[config.mk]
export PLATFORM = asap7
export DESIGN_NAME = bcd_seg_scanner
export DESIGN_NICKNAME = d
export VERILOG_FILES = /design/src/rtl/bcd_seg_pkg.sv /design/src/rtl/seg7_decoder.sv /design/src/rtl/bcd_seg_scanner.sv
export SDC_FILE = /design/constraint.sdc
export NUM_CORES = 1
export LEC_CHECK = 0
export BUFFER_PORTS_ARGS = -buffer_cell BUFx4_ASAP7_75t_R
export CAP_MARGIN = 20
export CORE_UTILIZATION = 58
export CORNER = TC
export CTS_CLUSTER_DIAMETER = 10
export DETAILED_ROUTE_END_ITERATION = 10
export MAX_ROUTING_LAYER = M5
export PLACE_DENSITY = 0.82
export SETUP_SLACK_MARGIN = 30.0
export SLEW_MARGIN = 15
export SYNTH_ARGS = -nofsm -noshare
export SYNTH_HDL_FRONTEND = slang
export SYNTH_HIERARCHICAL = 1
export SYNTH_MINIMUM_KEEP_SIZE = 0
export SYNTH_SLANG_ARGS = --single-unit
[constraint.sdc]
# times in ps, capacitances in fF
create_clock -name clk -period 460 [get_ports clk]
set_clock_uncertainty 20 [all_clocks]
set_input_delay 92 -clock clk [delete_from_list [all_inputs] [get_ports clk]]
set_output_delay 92 -clock clk [all_outputs]
set_load 2 [all_outputs]
[src/rtl/bcd_seg_pkg.sv]
// Shared definitions for the BCD seven-segment scanner.
// Holds the scanner state encoding, the active-low segment patterns
// (segments [6:0] = g..a) and the double-dabble digit adjust helper.
package bcd_seg_pkg;

    // Scanner state encoding
    typedef logic [1:0] state_t;
    localparam state_t ST_IDLE = 2'd0;
    localparam state_t ST_CONV = 2'd1;
    localparam state_t ST_SHOW = 2'd2;

    // Active-low segment patterns, bit order g..a
    localparam logic [6:0] SEG_BLANK = 7'b1111111;
    localparam logic [6:0] SEG_DASH  = 7'b0111111;
    localparam logic [6:0] SEG_0     = 7'b1000000;
    localparam logic [6:0] SEG_1     = 7'b1111001;
    localparam logic [6:0] SEG_2     = 7'b0100100;
    localparam logic [6:0] SEG_3     = 7'b0110000;
    localparam logic [6:0] SEG_4     = 7'b0011001;
    localparam logic [6:0] SEG_5     = 7'b0010010;
    localparam logic [6:0] SEG_6     = 7'b0000010;
    localparam logic [6:0] SEG_7     = 7'b1111000;
    localparam logic [6:0] SEG_8     = 7'b0000000;
    localparam logic [6:0] SEG_9     = 7'b0010000;

    // Double-dabble correction applied to a BCD digit before each shift
    function automatic logic [3:0] dd_adjust(input logic [3:0] digit);
        return (digit >= 4'd5) ? (digit + 4'd3) : digit;
    endfunction

endpackage

[src/rtl/seg7_decoder.sv]
// Combinational BCD to seven-segment decoder.
// Ports:
//   bcd_i [3:0] : BCD digit 0..9
//   seg_o [6:0] : active-low segments g..a; non-BCD codes give a blank digit
module seg7_decoder
    import bcd_seg_pkg::*;
(
    input  logic [3:0] bcd_i,
    output logic [6:0] seg_o
);

    always_comb begin
        seg_o = SEG_BLANK;
        case (bcd_i)
            4'd0:    seg_o = SEG_0;
            4'd1:    seg_o = SEG_1;
            4'd2:    seg_o = SEG_2;
            4'd3:    seg_o = SEG_3;
            4'd4:    seg_o = SEG_4;
            4'd5:    seg_o = SEG_5;
            4'd6:    seg_o = SEG_6;
            4'd7:    seg_o = SEG_7;
            4'd8:    seg_o = SEG_8;
            4'd9:    seg_o = SEG_9;
            default: seg_o = SEG_BLANK;
        endcase
    end

endmodule

[src/rtl/bcd_seg_scanner.sv]
// Eight-word BCD seven-segment scanner.
// On start (in idle) the eight 7-bit words are snapshotted; each word is then
// converted to BCD by a 7-cycle sequential double-dabble and presented for
// HOLD_CYCLES cycles. A frame therefore lasts 8*(7+HOLD_CYCLES) cycles.
// Ports:
//   clk, reset          : clock, synchronous active-high reset
//   start               : frame request, sampled only while idle
//   data0..data7 [6:0]  : words to display
//   busy                : frame in progress
//   digit_valid         : digit_idx/tens_seg/ones_seg/overflow carry a result
//   digit_idx [2:0]     : index of the word being presented
//   tens_seg, ones_seg  : active-low segments g..a
//   overflow            : presented word above 99 (both digits show a dash)
//   done                : one-cycle pulse in the first idle cycle after a frame
module bcd_seg_scanner
    import bcd_seg_pkg::*;
#(
    parameter int unsigned HOLD_CYCLES = 4
) (
    input  logic       clk,
    input  logic       reset,
    input  logic       start,
    input  logic [6:0] data0,
    input  logic [6:0] data1,
    input  logic [6:0] data2,
    input  logic [6:0] data3,
    input  logic [6:0] data4,
    input  logic [6:0] data5,
    input  logic [6:0] data6,
    input  logic [6:0] data7,
    output logic       busy,
    output logic       digit_valid,
    output logic [2:0] digit_idx,
    output logic [6:0] tens_seg,
    output logic [6:0] ones_seg,
    output logic       overflow,
    output logic       done
);

    localparam int unsigned HoldW = (HOLD_CYCLES > 1) ? $clog2(HOLD_CYCLES) : 1;
    localparam logic [HoldW-1:0] HoldLast = HoldW'(HOLD_CYCLES - 1);

    state_t           state_q, state_d;
    logic [2:0]       idx_q, idx_d;
    logic [2:0]       bit_cnt_q, bit_cnt_d;
    logic [HoldW-1:0] hold_cnt_q, hold_cnt_d;
    logic [6:0]       bin_q, bin_d;
    logic [11:0]      bcd_q, bcd_d;     // {hundreds, tens, ones}
    logic [6:0]       snap_q [8];
    logic [6:0]       snap_d [8];

    logic             busy_q, busy_d;
    logic             valid_q, valid_d;
    logic [6:0]       tens_q, tens_d;
    logic [6:0]       ones_q, ones_d;
    logic             ovf_q, ovf_d;
    logic             done_q, done_d;

    logic [6:0]       tens_dec, ones_dec;

    // Next-state: FSM, snapshot and sequential double-dabble
    always_comb begin
        state_d    = state_q;
        idx_d      = idx_q;
        bit_cnt_d  = bit_cnt_q;
        hold_cnt_d = hold_cnt_q;
        bin_d      = bin_q;
        bcd_d      = bcd_q;
        snap_d     = snap_q;
        done_d     = 1'b0;

        case (state_q)
            ST_IDLE: begin
                if (start) begin
                    snap_d[0] = data0;
                    snap_d[1] = data1;
                    snap_d[2] = data2;
                    snap_d[3] = data3;
                    snap_d[4] = data4;
                    snap_d[5] = data5;
                    snap_d[6] = data6;
                    snap_d[7] = data7;
                    idx_d     = 3'd0;
                    // Snapshot array is written this edge, so load from the port
                    bin_d     = data0;
                    bcd_d     = '0;
                    bit_cnt_d = 3'd0;
                    state_d   = ST_CONV;
                end
            end
            ST_CONV: begin
                // Hundreds never reaches 5 for a 7-bit word, so it only shifts
                bcd_d = {bcd_q[10:8], dd_adjust(bcd_q[7:4]), dd_adjust(bcd_q[3:0]),
                         bin_q[6]};
                bin_d = {bin_q[5:0], 1'b0};
                if (bit_cnt_q == 3'd6) begin
                    hold_cnt_d = '0;
                    state_d    = ST_SHOW;
                end else begin
                    bit_cnt_d = bit_cnt_q + 3'd1;
                end
            end
            ST_SHOW: begin
                if (hold_cnt_q == HoldLast) begin
                    if (idx_q == 3'd7) begin
                        idx_d   = 3'd0;
                        done_d  = 1'b1;
                        state_d = ST_IDLE;
                    end else begin
                        idx_d     = idx_q + 3'd1;
                        bin_d     = snap_q[idx_q + 3'd1];
                        bcd_d     = '0;
                        bit_cnt_d = 3'd0;
                        state_d   = ST_CONV;
                    end
                end else begin
                    hold_cnt_d = hold_cnt_q + 1'b1;
                end
            end
            default: state_d = ST_IDLE;
        endcase
    end

    // Decoders look at next-state BCD so the segment registers load together
    // with the transition into SHOW.
    seg7_decoder u_tens_dec (
        .bcd_i (bcd_d[7:4]),
        .seg_o (tens_dec)
    );

    seg7_decoder u_ones_dec (
        .bcd_i (bcd_d[3:0]),
        .seg_o (ones_dec)
    );

    // Registered output next-state
    always_comb begin
        busy_d  = (state_d != ST_IDLE);
        valid_d = (state_d == ST_SHOW);
        ovf_d   = valid_d && (bcd_d[11:8] != 4'd0);
        tens_d  = SEG_BLANK;
        ones_d  = SEG_BLANK;
        if (valid_d) begin
            if (ovf_d) begin
                tens_d = SEG_DASH;
                ones_d = SEG_DASH;
            end else begin
                // Leading-zero blanking for single-digit values
                tens_d = (bcd_d[7:4] == 4'd0) ? SEG_BLANK : tens_dec;
                ones_d = ones_dec;
            end
        end
    end

    always_ff @(posedge clk) begin
        if (reset) begin
            state_q    <= ST_IDLE;
            idx_q      <= 3'd0;
            bit_cnt_q  <= 3'd0;
            hold_cnt_q <= '0;
            bin_q      <= '0;
            bcd_q      <= '0;
            for (int i = 0; i < 8; i++) begin
                snap_q[i] <= '0;
            end
            busy_q     <= 1'b0;
            valid_q    <= 1'b0;
            tens_q     <= SEG_BLANK;
            ones_q     <= SEG_BLANK;
            ovf_q      <= 1'b0;
            done_q     <= 1'b0;
        end else begin
            state_q    <= state_d;
            idx_q      <= idx_d;
            bit_cnt_q  <= bit_cnt_d;
            hold_cnt_q <= hold_cnt_d;
            bin_q      <= bin_d;
            bcd_q      <= bcd_d;
            snap_q     <= snap_d;
            busy_q     <= busy_d;
            valid_q    <= valid_d;
            tens_q     <= tens_d;
            ones_q     <= ones_d;
            ovf_q      <= ovf_d;
            done_q     <= done_d;
        end
    end

    assign busy        = busy_q;
    assign digit_valid = valid_q;
    assign digit_idx   = idx_q;
    assign tens_seg    = tens_q;
    assign ones_seg    = ones_q;
    assign overflow    = ovf_q;
    assign done        = done_q;

endmodule

==> results.yml, run 1 <==
synth:
  postSynthAreaPerCell_um2: 0.131
  synth_area_leaders: "DFFHQNx1_ASAP7_75t_R 38%, OA211x2_ASAP7_75t_R 9.6%, NAND2x1_ASAP7_75t_R 7.8%"
  syn_inst: 573
  post_synth_xor_area_fraction: 0.0128
  largest_family_of_logic_cells_by_synthesized_area: "compound AO/OA/AOI/OAI gates"
  post_synth_and_or_nand_nor_area_fraction: 0.216
  synth-adder-area-share: 0
  synth_largest_type_area_fraction: 0.384
  synthesis.yosys.warnings: 34
  synth_flop_cell: "DFFHQNx1_ASAP7_75t_R"
  seq_area_frac_synth: 0.384
  mappedNetlistArea_um2: 75.1
  syn-num-nets: 632
  ys_ff_latch: 99
  yosys.cell_types.count: 36
  synth_compound_area_frac: 0.296
  post-synth-top-area-cell: "DFFHQNx1_ASAP7_75t_R"
  synth-async-reset-ratio: 0
cts:
  tritoncts: "built"
  cts-buffers-inserted: 9
  cts.hold.buffers_added: 0
  clockRootBuffer: "BUFx4_ASAP7_75t_R"
  path_clk_slew_ps: 28
  clock-sinks: 99
  h-tree-depth: 3
  cts_buffer_depth: 2
  number_of_buffers_inserted_to_repair_setup_after_cts: 0
  post_cts_resize_count: 0
  clkLatencyLatePin_ps: 66
timing:
  achievable-frequency_mhz: 2400
  max_slew.worst_pin.slew_ps: 130
  postLayoutSetupSlackWorst_ps: 43.0
  timing.slew.headroom: 0.593
  setup_violations: 0
  rsz0062_at_grt: "false"
  time_the_worst_path_needs_with_i_o_delays_and_setup_ps: 417
  totalNegativeSetupSlack_ps: 0
  layout_worst_path_cycle_share: 0.906
  finalHoldWorstSlack_ps: 31.9
  maxSlewViolCount: 0
  finalHoldViolations: 0
worst_setup_path:
  worst_ep_arrival_time_ps: 450
  critPathLaunch: "digit_idx[2]"
  regToRegStartpoint: "digit_idx[2]"
  crit_path_start_kind: "flop"
  r2r-end: "ones_seg[6]"
  critical_path_class: "flop to flop"
  r2r_setup_slack_ps: 43
  worst_r2r_path_depth: 9
  crit_required_ps: 493
  endpoint_kind: "flop"
  critical_path_end: "ones_seg[6]"
  worst-path-max-fanout: 12
layout:
  share_of_cells_above_drive_strength_1: 0.414
  design.final.nets: 687
  antenna_cells: 0
  area_growth_syn_to_layout_pct: 13.0
global_routing:
  grt_max_degree: 45
  first_global_vias: 5029
  grt_pass1_wl_mm: 2.32
  globalRoute.totalOverflow: 0
  grtUsageTotal: 0.129
floorplan:
  boundaryPins: 80
  rows: 41
  initial_core_util: 0.598
  fp.dieH_um: 13.4
  design.core.area_um2: 126
  fp.dieArea_um2: 179
  fp.dieW_um: 13.4
detailed_routing:
  detail_route.vias_per_cell: 7.37
  vias: 5268
  drt_drc_violations_left: 0
  avgRoutedWirePerCell_um: 1.94
  drt-total-wl_mm: 1.39
  dr.first_iter.drc_count: 98
  dr.pass1.iters: 4
  antenna_left: 0
power_and_ir_drop:
  power-per-cell-area_nw_per_um2: 5970
  p_leak_uw: 0.0816
  max-vdd-ir-drop_uv: 2390
hold_path:
  min_path_type: "input pin to flop"
placed_design:
  placer_s_final_routability_congestion_estimate: 0.606
  post-place-ws_ps: 34.1
  port_buffers: 79
  dp_hpwl_mm: 1.03
run:
  cap_viol_max_count: 0
run_status:
  run_status: "finished, final reports clean"
-- worst min-delay path by stage --
stage                  start           end  cells after the start
floorplan           bin_q[3]      bin_q[3]                      1
global placement    bin_q[4]      bin_q[4]                      1
detailed placement  bin_q[2]      bin_q[2]                      1
CTS                    reset  bit_cnt_q[1]                      2
global route           reset  bit_cnt_q[1]                      2
finish                 reset  bit_cnt_q[1]                      2
-- Yosys cell counts, types with 3 or more instances --
library cell and count:
DFFHQNx1_ASAP7_75t_R 99, NAND2x1_ASAP7_75t_R 67, OA211x2_ASAP7_75t_R 62, INVx1_ASAP7_75t_R 56
AO21x1_ASAP7_75t_R 45, BUFx2_ASAP7_75t_R 40, AND2x2_ASAP7_75t_R 26, OR2x2_ASAP7_75t_R 21
OA21x2_ASAP7_75t_R 20, AND3x1_ASAP7_75t_R 15, AO32x1_ASAP7_75t_R 13, AO22x1_ASAP7_75t_R 12
NOR2x1_ASAP7_75t_R 10, AOI21x1_ASAP7_75t_R 8, BUFx6f_ASAP7_75t_R 8, AOI221x1_ASAP7_75t_R 7
OR3x1_ASAP7_75t_R 7, AO221x1_ASAP7_75t_R 6, NAND3x1_ASAP7_75t_R 6, OAI22x1_ASAP7_75t_R 6
OR5x1_ASAP7_75t_R 5, AND2x4_ASAP7_75t_R 4, OA33x2_ASAP7_75t_R 4, XNOR2x2_ASAP7_75t_R 4
AOI22x1_ASAP7_75t_R 3, OAI21x1_ASAP7_75t_R 3
-- report_power, final --
part	switching [µW]	leakage (µW)	internal [µW]
clock	83.7	0.00251	74.6
combinational	30.2	0.0570	40.2
sequential	9.29	0.0220	269
-- worst max-delay path, cell delays in order, from the launching register on --
cell                  delay, ps
DFFHQNx1_ASAP7_75t_R         68
NOR3x2_ASAP7_75t_R           23
OR5x1_ASAP7_75t_R            80
AND2x2_ASAP7_75t_R           51
AO32x1_ASAP7_75t_R           64
OR2x6_ASAP7_75t_R            40
OAI22x1_ASAP7_75t_R          13
AO21x1_ASAP7_75t_R           20
INVx1_ASAP7_75t_R            10
OAI21x1_ASAP7_75t_R          12
-- area by class of cell --
cell class              instances  area, µm²
clock inverters                 2      0.175
clock buffers                  14       1.78
inverters                      59       2.76
well taps                      82       2.39
multi-input cells             367       39.4
flip-flops and latches         99       28.9
fillers                       647       40.6
repair buffers                 92       9.49
-- layout by cell type (no fill, tap or decap), types with 2 or more instances in the layout --
cell type / count
DFFHQNx1_ASAP7_75t_R: 99
BUFx4_ASAP7_75t_R: 88
NAND2x1_ASAP7_75t_R: 67
OA211x2_ASAP7_75t_R: 62
INVx1_ASAP7_75t_R: 55
AO21x1_ASAP7_75t_R: 45
AND2x2_ASAP7_75t_R: 26
OR2x2_ASAP7_75t_R: 21
OA21x2_ASAP7_75t_R: 20
AND3x1_ASAP7_75t_R: 15
AO32x1_ASAP7_75t_R: 13
AO22x1_ASAP7_75t_R: 12
NOR2x1_ASAP7_75t_R: 10
AOI21x1_ASAP7_75t_R: 8
BUFx3_ASAP7_75t_R: 8
OR3x1_ASAP7_75t_R: 7
AOI221x1_ASAP7_75t_R: 7
OAI22x1_ASAP7_75t_R: 6
NAND3x1_ASAP7_75t_R: 6
AO221x1_ASAP7_75t_R: 6
OR5x1_ASAP7_75t_R: 5
BUFx6f_ASAP7_75t_R: 5
XNOR2x2_ASAP7_75t_R: 4
OA33x2_ASAP7_75t_R: 4
AND2x4_ASAP7_75t_R: 4
OAI21x1_ASAP7_75t_R: 3
AOI22x1_ASAP7_75t_R: 3
BUFx2_ASAP7_75t_R: 3
INVx2_ASAP7_75t_R: 2
AND4x1_ASAP7_75t_R: 2
OR4x1_ASAP7_75t_R: 2
XOR2x2_ASAP7_75t_R: 2
OA22x2_ASAP7_75t_R: 2
INVx6_ASAP7_75t_R: 2
OR2x6_ASAP7_75t_R: 2
-- state kept, by name, indices dropped and copies added, names as in the netlist, 2 cells and up --
register    flops
bit_cnt_q       3
ones_seg        7
snap_q         53
hold_cnt_q      2
digit_idx       3
tens_seg        7
bin_q           7
bcd_q          12
state_q         2
-- metal layers --
layer	track usage	routed length [µm]	up-vias
M4	0.0276	125	47
M6	-	0	0
M2	0.228	531	2784
M1	-	-	2123
M5	0.0335	44	0
M7	-	0	-
M3	0.197	686	314
-- metrics by stage --
stage / total power [µW] / utilization / cells / instance area, µm²
6_report: 507 / 0.676 / 715 / 84.9
5_1_grt: 521 / 0.676 / 715 / 84.9
4_1_cts: 508 / 0.676 / 715 / 84.9
3_5_place_dp: 359 / 0.661 / 699 / 82.9
3_3_place_gp: 358 / 0.661 / 699 / 82.9
2_1_floorplan: 340 / - / 573 / 75.1
-- cell families (layout without fill, tap and decap cells) --
logic type | Yosys count | in the layout
buffers and inverters | 107 | 167
AND/OR/NAND/NOR | 169 | 169
AO/OA/AOI/OAI | 192 | 192
XOR/XNOR | 6 | 6
flip-flops | 99 | 99
Note: power is estimated with default switching activity, not from simulation.
==> run 2: changes to the inputs <==
- BUFFER_PORTS_ARGS: -buffer_cell BUFx4_ASAP7_75t_R -> -buffer_cell BUFx2_ASAP7_75t_R
==> run 2 against run 1 <==
- clock power is 13% lower
- hold slack better by 3.1 ps
- global-route usage down 0.29 points
- critical path depth unchanged
- routed wire length down 0.58%
- clock-buffer cell count stayed put
- die area unchanged
- power shrank 5.2%
- highest routed layer unchanged
==> results.yml, run 2 (synthesis results as in run 1) <==
floorplan:
  fp.dieW_um: 13.4
  initial_core_util: 0.598
  rows: 41
  design.core.area_um2: 126
  fp.dieH_um: 13.4
  boundaryPins: 80
  fp.dieArea_um2: 179
timing:
  rsz0062_at_grt: "false"
  totalNegativeSetupSlack_ps: 0
  setup_violations: 0
  layout_worst_path_cycle_share: 0.897
  maxSlewViolCount: 0
  timing.slew.headroom: 0.589
  max_slew.worst_pin.slew_ps: 131
  finalHoldViolations: 0
  time_the_worst_path_needs_with_i_o_delays_and_setup_ps: 412
  achievable-frequency_mhz: 2420
global_routing:
  grtUsageTotal: 0.127
  globalRoute.totalOverflow: 0
  grt_max_degree: 40
  first_global_vias: 5082
  grt_pass1_wl_mm: 2.29
layout:
  final_common_cell: "DFFHQNx1_ASAP7_75t_R"
  area_growth_syn_to_layout_pct: 9.26
  flip_flop_count_of_the_largest_register_all_copies_and_words_added: 53
  share_of_cells_above_drive_strength_1: 0.414
  largest-register: "snap_q"
  antenna_cells: 0
  biggestRegsByFlops: "snap_q x53, bcd_q x12"
  design.final.nets: 686
  final_cell_mix: "99 x DFFHQNx1_ASAP7_75t_R, 81 x BUFx2_ASAP7_75t_R, 67 x NAND2x1_ASAP7_75t_R"
placed_design:
  port_buffers: 79
  placer_s_final_routability_congestion_estimate: 0.601
  dp_hpwl_mm: 1.02
detailed_routing:
  avgRoutedWirePerCell_um: 1.93
  detail_route.wirelength.m2_um: 525
  m3_wirelength_um: 679
  drt_drc_violations_left: 0
  dr.first_iter.drc_count: 205
  drt-total-wl_mm: 1.38
  routed-wl-m4_um: 127
  detail_route.vias_per_cell: 7.48
  dr.pass1.iters: 4
  vias: 5336
  antenna_left: 0
worst_setup_path:
  endpoint_kind: "flop"
  crit_path_start_kind: "flop"
  critical_path_class: "flop to flop"
  crit_required_ps: 492
  worst_ep_arrival_time_ps: 445
  worst-path-max-fanout: 12
cts:
  cts-buffers-inserted: 9
  clock-sinks: 99
  cts_buffer_depth: 2
  clkLatencyLatePin_ps: 65
  clockRootBuffer: "BUFx4_ASAP7_75t_R"
  tritoncts: "built"
  path_clk_slew_ps: 27
  number_of_buffers_inserted_to_repair_setup_after_cts: 0
  h-tree-depth: 3
power_and_ir_drop:
  power-per-cell-area_nw_per_um2: 5860
  totalPowerFinal_uw: 481
  p_leak_uw: 0.0756
  max-vdd-ir-drop_uv: 2150
run_status:
  run_status: "finished, final reports clean"
hold_path:
  min_path_type: "input pin to flop"
run:
  cap_viol_max_count: 0
[run 2: cell types whose count changed in the layout (fill, tap and decap cells not counted), sizes merged]
| cell | delta |
|---|---|
| BUF | -1 |
| INV | -1 |
[run 2: final cells by class]
class,count,area [µm²]
clock inverters,1,0.0729
flip-flops and latches,99,28.9
well taps,82,2.39
fillers,662,43.5
repair buffers,91,7.04
multi-input cells,367,39.4
inverters,59,2.76
clock buffers,14,1.50
[run 2: power by group]
part / total (µW) / switching, µW / internal, µW
sequential: 278 / 9.42 / 269
combinational: 65.2 / 30.1 / 35.1
clock: 137 / 79.7 / 57.5
total: 481 / 119 / 361
[run 2: per-layer routing]
metal	share of wire	track usage
M2	0.38	0.221
M6	0	-
M5	0.033	0.0300
M3	0.49	0.196
M4	0.092	0.0263
M7	0	-
[run 2: path summary, 6_finish.rpt]
kind | startpoint | endpoint | slack (ps) | cells past startpoint
setup / recovery | digit_idx[2] | ones_seg[6] | 48 | 9
hold / removal | data3[3] | snap_q[31] | 35 | 2
setup reg to reg | digit_idx[2] | ones_seg[6] | 48 | 9
hold reg to reg | bin_q[4] | bin_q[4] | 40 | 1
[run 2: stage by stage]
step | cells | hold WS (ps) | area [µm²] | setup slack (ps) | utilization
floorplan | 573 | 37.8 | 75.1 | 56.9 | -
global placement | 698 | 40.6 | 80.5 | 42.6 | 0.641
detailed placement | 698 | 40.0 | 80.5 | 32.6 | 0.641
CTS | 713 | 33.6 | 82.1 | 45.3 | 0.654
global route | 713 | 29.9 | 82.1 | 31.2 | 0.654
finish | 713 | 35.0 | 82.1 | 47.6 | 0.654
[run 2: what timing repair did]
item                                    4_1_cts  5_1_grt
gates resized for setup                       0        1
endpoints found under the setup margin        0        1
hold buffers                                  0        0
[run 2: worst max-delay path, cell delays in order (launching register included)]
cell and delay [ps]:
DFFHQNx1_ASAP7_75t_R 68, NOR3x2_ASAP7_75t_R 23, OR5x1_ASAP7_75t_R 78, AND2x2_ASAP7_75t_R 51, AO32x1_ASAP7_75t_R 60, OR2x6_ASAP7_75t_R 40, OAI22x1_ASAP7_75t_R 13, AO21x1_ASAP7_75t_R 20
INVx1_ASAP7_75t_R 10, OAI21x1_ASAP7_75t_R 13
==> run 3: changes to the inputs <==
- ABC_AREA: unset -> 1
- SETUP_SLACK_MARGIN: 30.0 -> 2.0
==> run 3 against run 2 <==
- combinational power up 28%
- register-to-register slack gained 3 ps
- largest cell class unchanged
- synthesized cell count rose by 2.1%
- area after synthesis increased by 0.14%
- clock-buffer cell count rose by 2
- first-iteration DRC count fell by 43%
- routed wire length fell by 3.6%
- clock power rose by 7%
- worst setup slack gained 3.4 ps
- global-route usage is 0.22 points lower
- core utilization rose by 1.0 points
- die area increased by 0.12%
==> results.yml, run 3 <==
power_and_ir_drop:
  sequentialPowerShare: 0.549
  power_switching_share: 0.259
  comb_power_share: 0.163
  p_leak_uw: 0.0740
  max-vdd-ir-drop_uv: 2060
  total_switching_power_uw: 133
  internal-power_uw: 380
  totalPowerFinal_uw: 512
  power-per-cell-area_nw_per_um2: 6150
  power.share.clock: 0.288
timing:
  finalHoldViolations: 0
  setup_violations: 0
  rsz0062_at_grt: "false"
  layout_worst_path_cycle_share: 0.889
  time_the_worst_path_needs_with_i_o_delays_and_setup_ps: 409
  achievable-frequency_mhz: 2440
  postLayoutSetupSlackWorst_ps: 51.0
  totalNegativeSetupSlack_ps: 0
  max_slew.worst_pin.slew_ps: 128
  timing.slew.headroom: 0.600
  maxSlewViolCount: 0
cts:
  cts-buffers-inserted: 9
  cts.hold.buffers_added: 0
  path_clk_slew_ps: 28
  post_cts_resize_count: 0
  clkLatencyLatePin_ps: 65
  number_of_buffers_inserted_to_repair_setup_after_cts: 0
  clock-sinks: 99
  h-tree-depth: 3
  clockRootBuffer: "BUFx4_ASAP7_75t_R"
  cts_buffer_depth: 2
  tritoncts: "built"
placed_design:
  post-place-ws_ps: 56.4
  dp_hpwl_mm: 1.03
  port_buffers: 79
  placer_s_final_routability_congestion_estimate: 0.614
layout:
  design.final.nets: 711
  biggestRegsByFlops: "snap_q x53, bcd_q x12"
  flip_flop_count_of_the_largest_register_all_copies_and_words_added: 53
  share_of_cells_above_drive_strength_1: 0.391
  antenna_cells: 0
  final_common_cell: "DFFHQNx1_ASAP7_75t_R"
  largest-register: "snap_q"
  area_growth_syn_to_layout_pct: 10.8
  final_cell_mix: "99 x DFFHQNx1_ASAP7_75t_R, 82 x BUFx2_ASAP7_75t_R, 77 x INVx1_ASAP7_75t_R"
worst_setup_path:
  critical_path.slowest_cell: "DFFHQNx1_ASAP7_75t_R"
  crit_path_start_kind: "flop"
  worst-path-max-fanout: 12
  sequence_of_cells_on_the_critical_path: "INVx5, NAND2x2, INVx2, OAI21x1, NAND2x2, INVx3, OAI21x1, INVx2, NAND2x2, OAI21x1, INVx2, NAND2x1, OR4x1"
  worst_ep_arrival_time_ps: 450
  endpoint_kind: "flop"
  critical_path_class: "flop to flop"
  cp.buffers_inverters: 5
  crit_required_ps: 501
  critical_path.max_stage_delay_ps: 74
  cpLargestDelayFamily: "simple AND/OR/NAND/NOR gates"
synth:
  synthesis.yosys.warnings: 34
  synth_flop_cell: "DFFHQNx1_ASAP7_75t_R"
  synthTopCellsByCount: "99 x DFFHQNx1_ASAP7_75t_R, 79 x INVx1_ASAP7_75t_R, 62 x NAND2x1_ASAP7_75t_R, 48 x OA21x2_ASAP7_75t_R, 39 x OA211x2_ASAP7_75t_R"
  synth_compound_area_frac: 0.269
  post_synth_xor_area_fraction: 0.0107
  synth_largest_type_area_fraction: 0.384
  post_synth_and_or_nand_nor_area_fraction: 0.244
  syn_inst: 585
  yosys.cell_types.count: 34
  postSynthAreaPerCell_um2: 0.129
  seq_area_frac_synth: 0.384
  syn-num-nets: 644
  mappedNetlistArea_um2: 75.2
  post-synth-top-area-cell: "DFFHQNx1_ASAP7_75t_R"
  largest_family_of_logic_cells_by_synthesized_area: "compound AO/OA/AOI/OAI gates"
  synth_area_leaders: "DFFHQNx1_ASAP7_75t_R 38%, NAND2x1_ASAP7_75t_R 7.2%, OA21x2_ASAP7_75t_R 6.5%"
  post-synth-top-count-cell: "DFFHQNx1_ASAP7_75t_R"
  ys_ff_latch: 99
  synth-async-reset-ratio: 0
  synth-adder-area-share: 0
detailed_routing:
  avgRoutedWirePerCell_um: 1.80
  detail_route.wirelength.m2_um: 526
  m3_wirelength_um: 661
  dr.pass1.iters: 3
  routed-wl-m4_um: 92
  drt_drc_violations_left: 0
  detail_route.vias_per_cell: 6.83
  antenna_left: 0
  vias: 5047
  drt-total-wl_mm: 1.33
  dr.first_iter.drc_count: 116
global_routing:
  first_global_vias: 4862
  grt_pass1_wl_mm: 2.23
  globalRoute.totalOverflow: 0
  grtUsageTotal: 0.124
  grt_max_degree: 46
run_status:
  run_status: "finished, final reports clean"
floorplan:
  initial_core_util: 0.599
  boundaryPins: 80
  fp.dieH_um: 13.4
  rows: 41
  fp.dieW_um: 13.4
  fp.dieArea_um2: 179
  design.core.area_um2: 126
hold_path:
  min_path_type: "input pin to flop"
run:
  cap_viol_max_count: 0
[run 3: cell count changes after synthesis, moves of 19 or more]
cell | previous run | this run
AO21x1_ASAP7_75t_R | 45 | 23
AOI21x1_ASAP7_75t_R | 8 | 27
INVx1_ASAP7_75t_R | 56 | 79
NOR2x1_ASAP7_75t_R | 10 | 32
OA211x2_ASAP7_75t_R | 62 | 39
OA21x2_ASAP7_75t_R | 20 | 48
OR2x2_ASAP7_75t_R | 21 | 2
[run 3: worst register-to-register path, stage delays in order, from the launching register on]
cell and delay (ps):
DFFHQNx1_ASAP7_75t_R 74, INVx5_ASAP7_75t_R 24, NAND2x2_ASAP7_75t_R 22, INVx2_ASAP7_75t_R 22
OAI21x1_ASAP7_75t_R 19, NAND2x2_ASAP7_75t_R 33, INVx3_ASAP7_75t_R 30, OAI21x1_ASAP7_75t_R 38
INVx2_ASAP7_75t_R 29, NAND2x2_ASAP7_75t_R 22, OAI21x1_ASAP7_75t_R 14, INVx2_ASAP7_75t_R 14
NAND2x1_ASAP7_75t_R 10, OR4x1_ASAP7_75t_R 37
[run 3: metal layers]
layer,up-vias,global-route usage,part of all wire
M7,-,-,0
M6,0,-,0
M5,0,0.0352,0.036
M4,48,0.0241,0.069
M3,228,0.192,0.50
M2,2711,0.214,0.40
M1,2060,-,-
[run 3: cell families (layout without fill, tap and decap cells)]
logic type	count (synthesis)	after routing
flops	99	99
xor+xnor	5	5
buf+inv	124	196
simple gates	177	177
compound gates	180	180
[run 3: area by class of cell]
type | instances | area [µm²]
clock buffers | 16 | 1.78
well taps | 82 | 2.39
multi-input cells | 362 | 39.4
flip-flops and latches | 99 | 28.9
repair buffers | 88 | 6.66
fillers | 644 | 42.2
inverters | 92 | 4.30
[run 3: power groups by stage]
stage	combinational, µW	clock [µW]	sequential (µW)
detailed placement	83.0	0	292
global placement	82.0	0	292
CTS	83.4	149	282
finish	83.4	147	282
floorplan	70.9	0	290
global route	87.6	156	282
[run 3: path summary, 6_finish.rpt]
| check | depth (start not counted) | slack [ps] | startpoint | endpoint |
|---|---|---|---|---|
| worst max register to register | 13 | 51 | state_q[1] | ones_seg[0] |
| worst max-delay path | 13 | 51 | state_q[1] | ones_seg[0] |
| worst min register to register | 1 | 36 | snap_q[53] | snap_q[53] |
| worst min-delay path | 2 | 25 | data4[4] | snap_q[25] |
[run 3: through the flow]
| step | utilization | cells | area, µm² | hold slack (ps) |
|---|---|---|---|---|
| after floorplan | - | 585 | 75.2 | 34.4 |
| after global placement | 0.650 | 723 | 81.6 | 35.6 |
| after detailed placement | 0.650 | 723 | 81.6 | 36.5 |
| after CTS | 0.664 | 739 | 83.4 | 24.0 |
| after global routing | 0.664 | 739 | 83.4 | 20.6 |
| final | 0.664 | 739 | 83.4 | 25.4 |
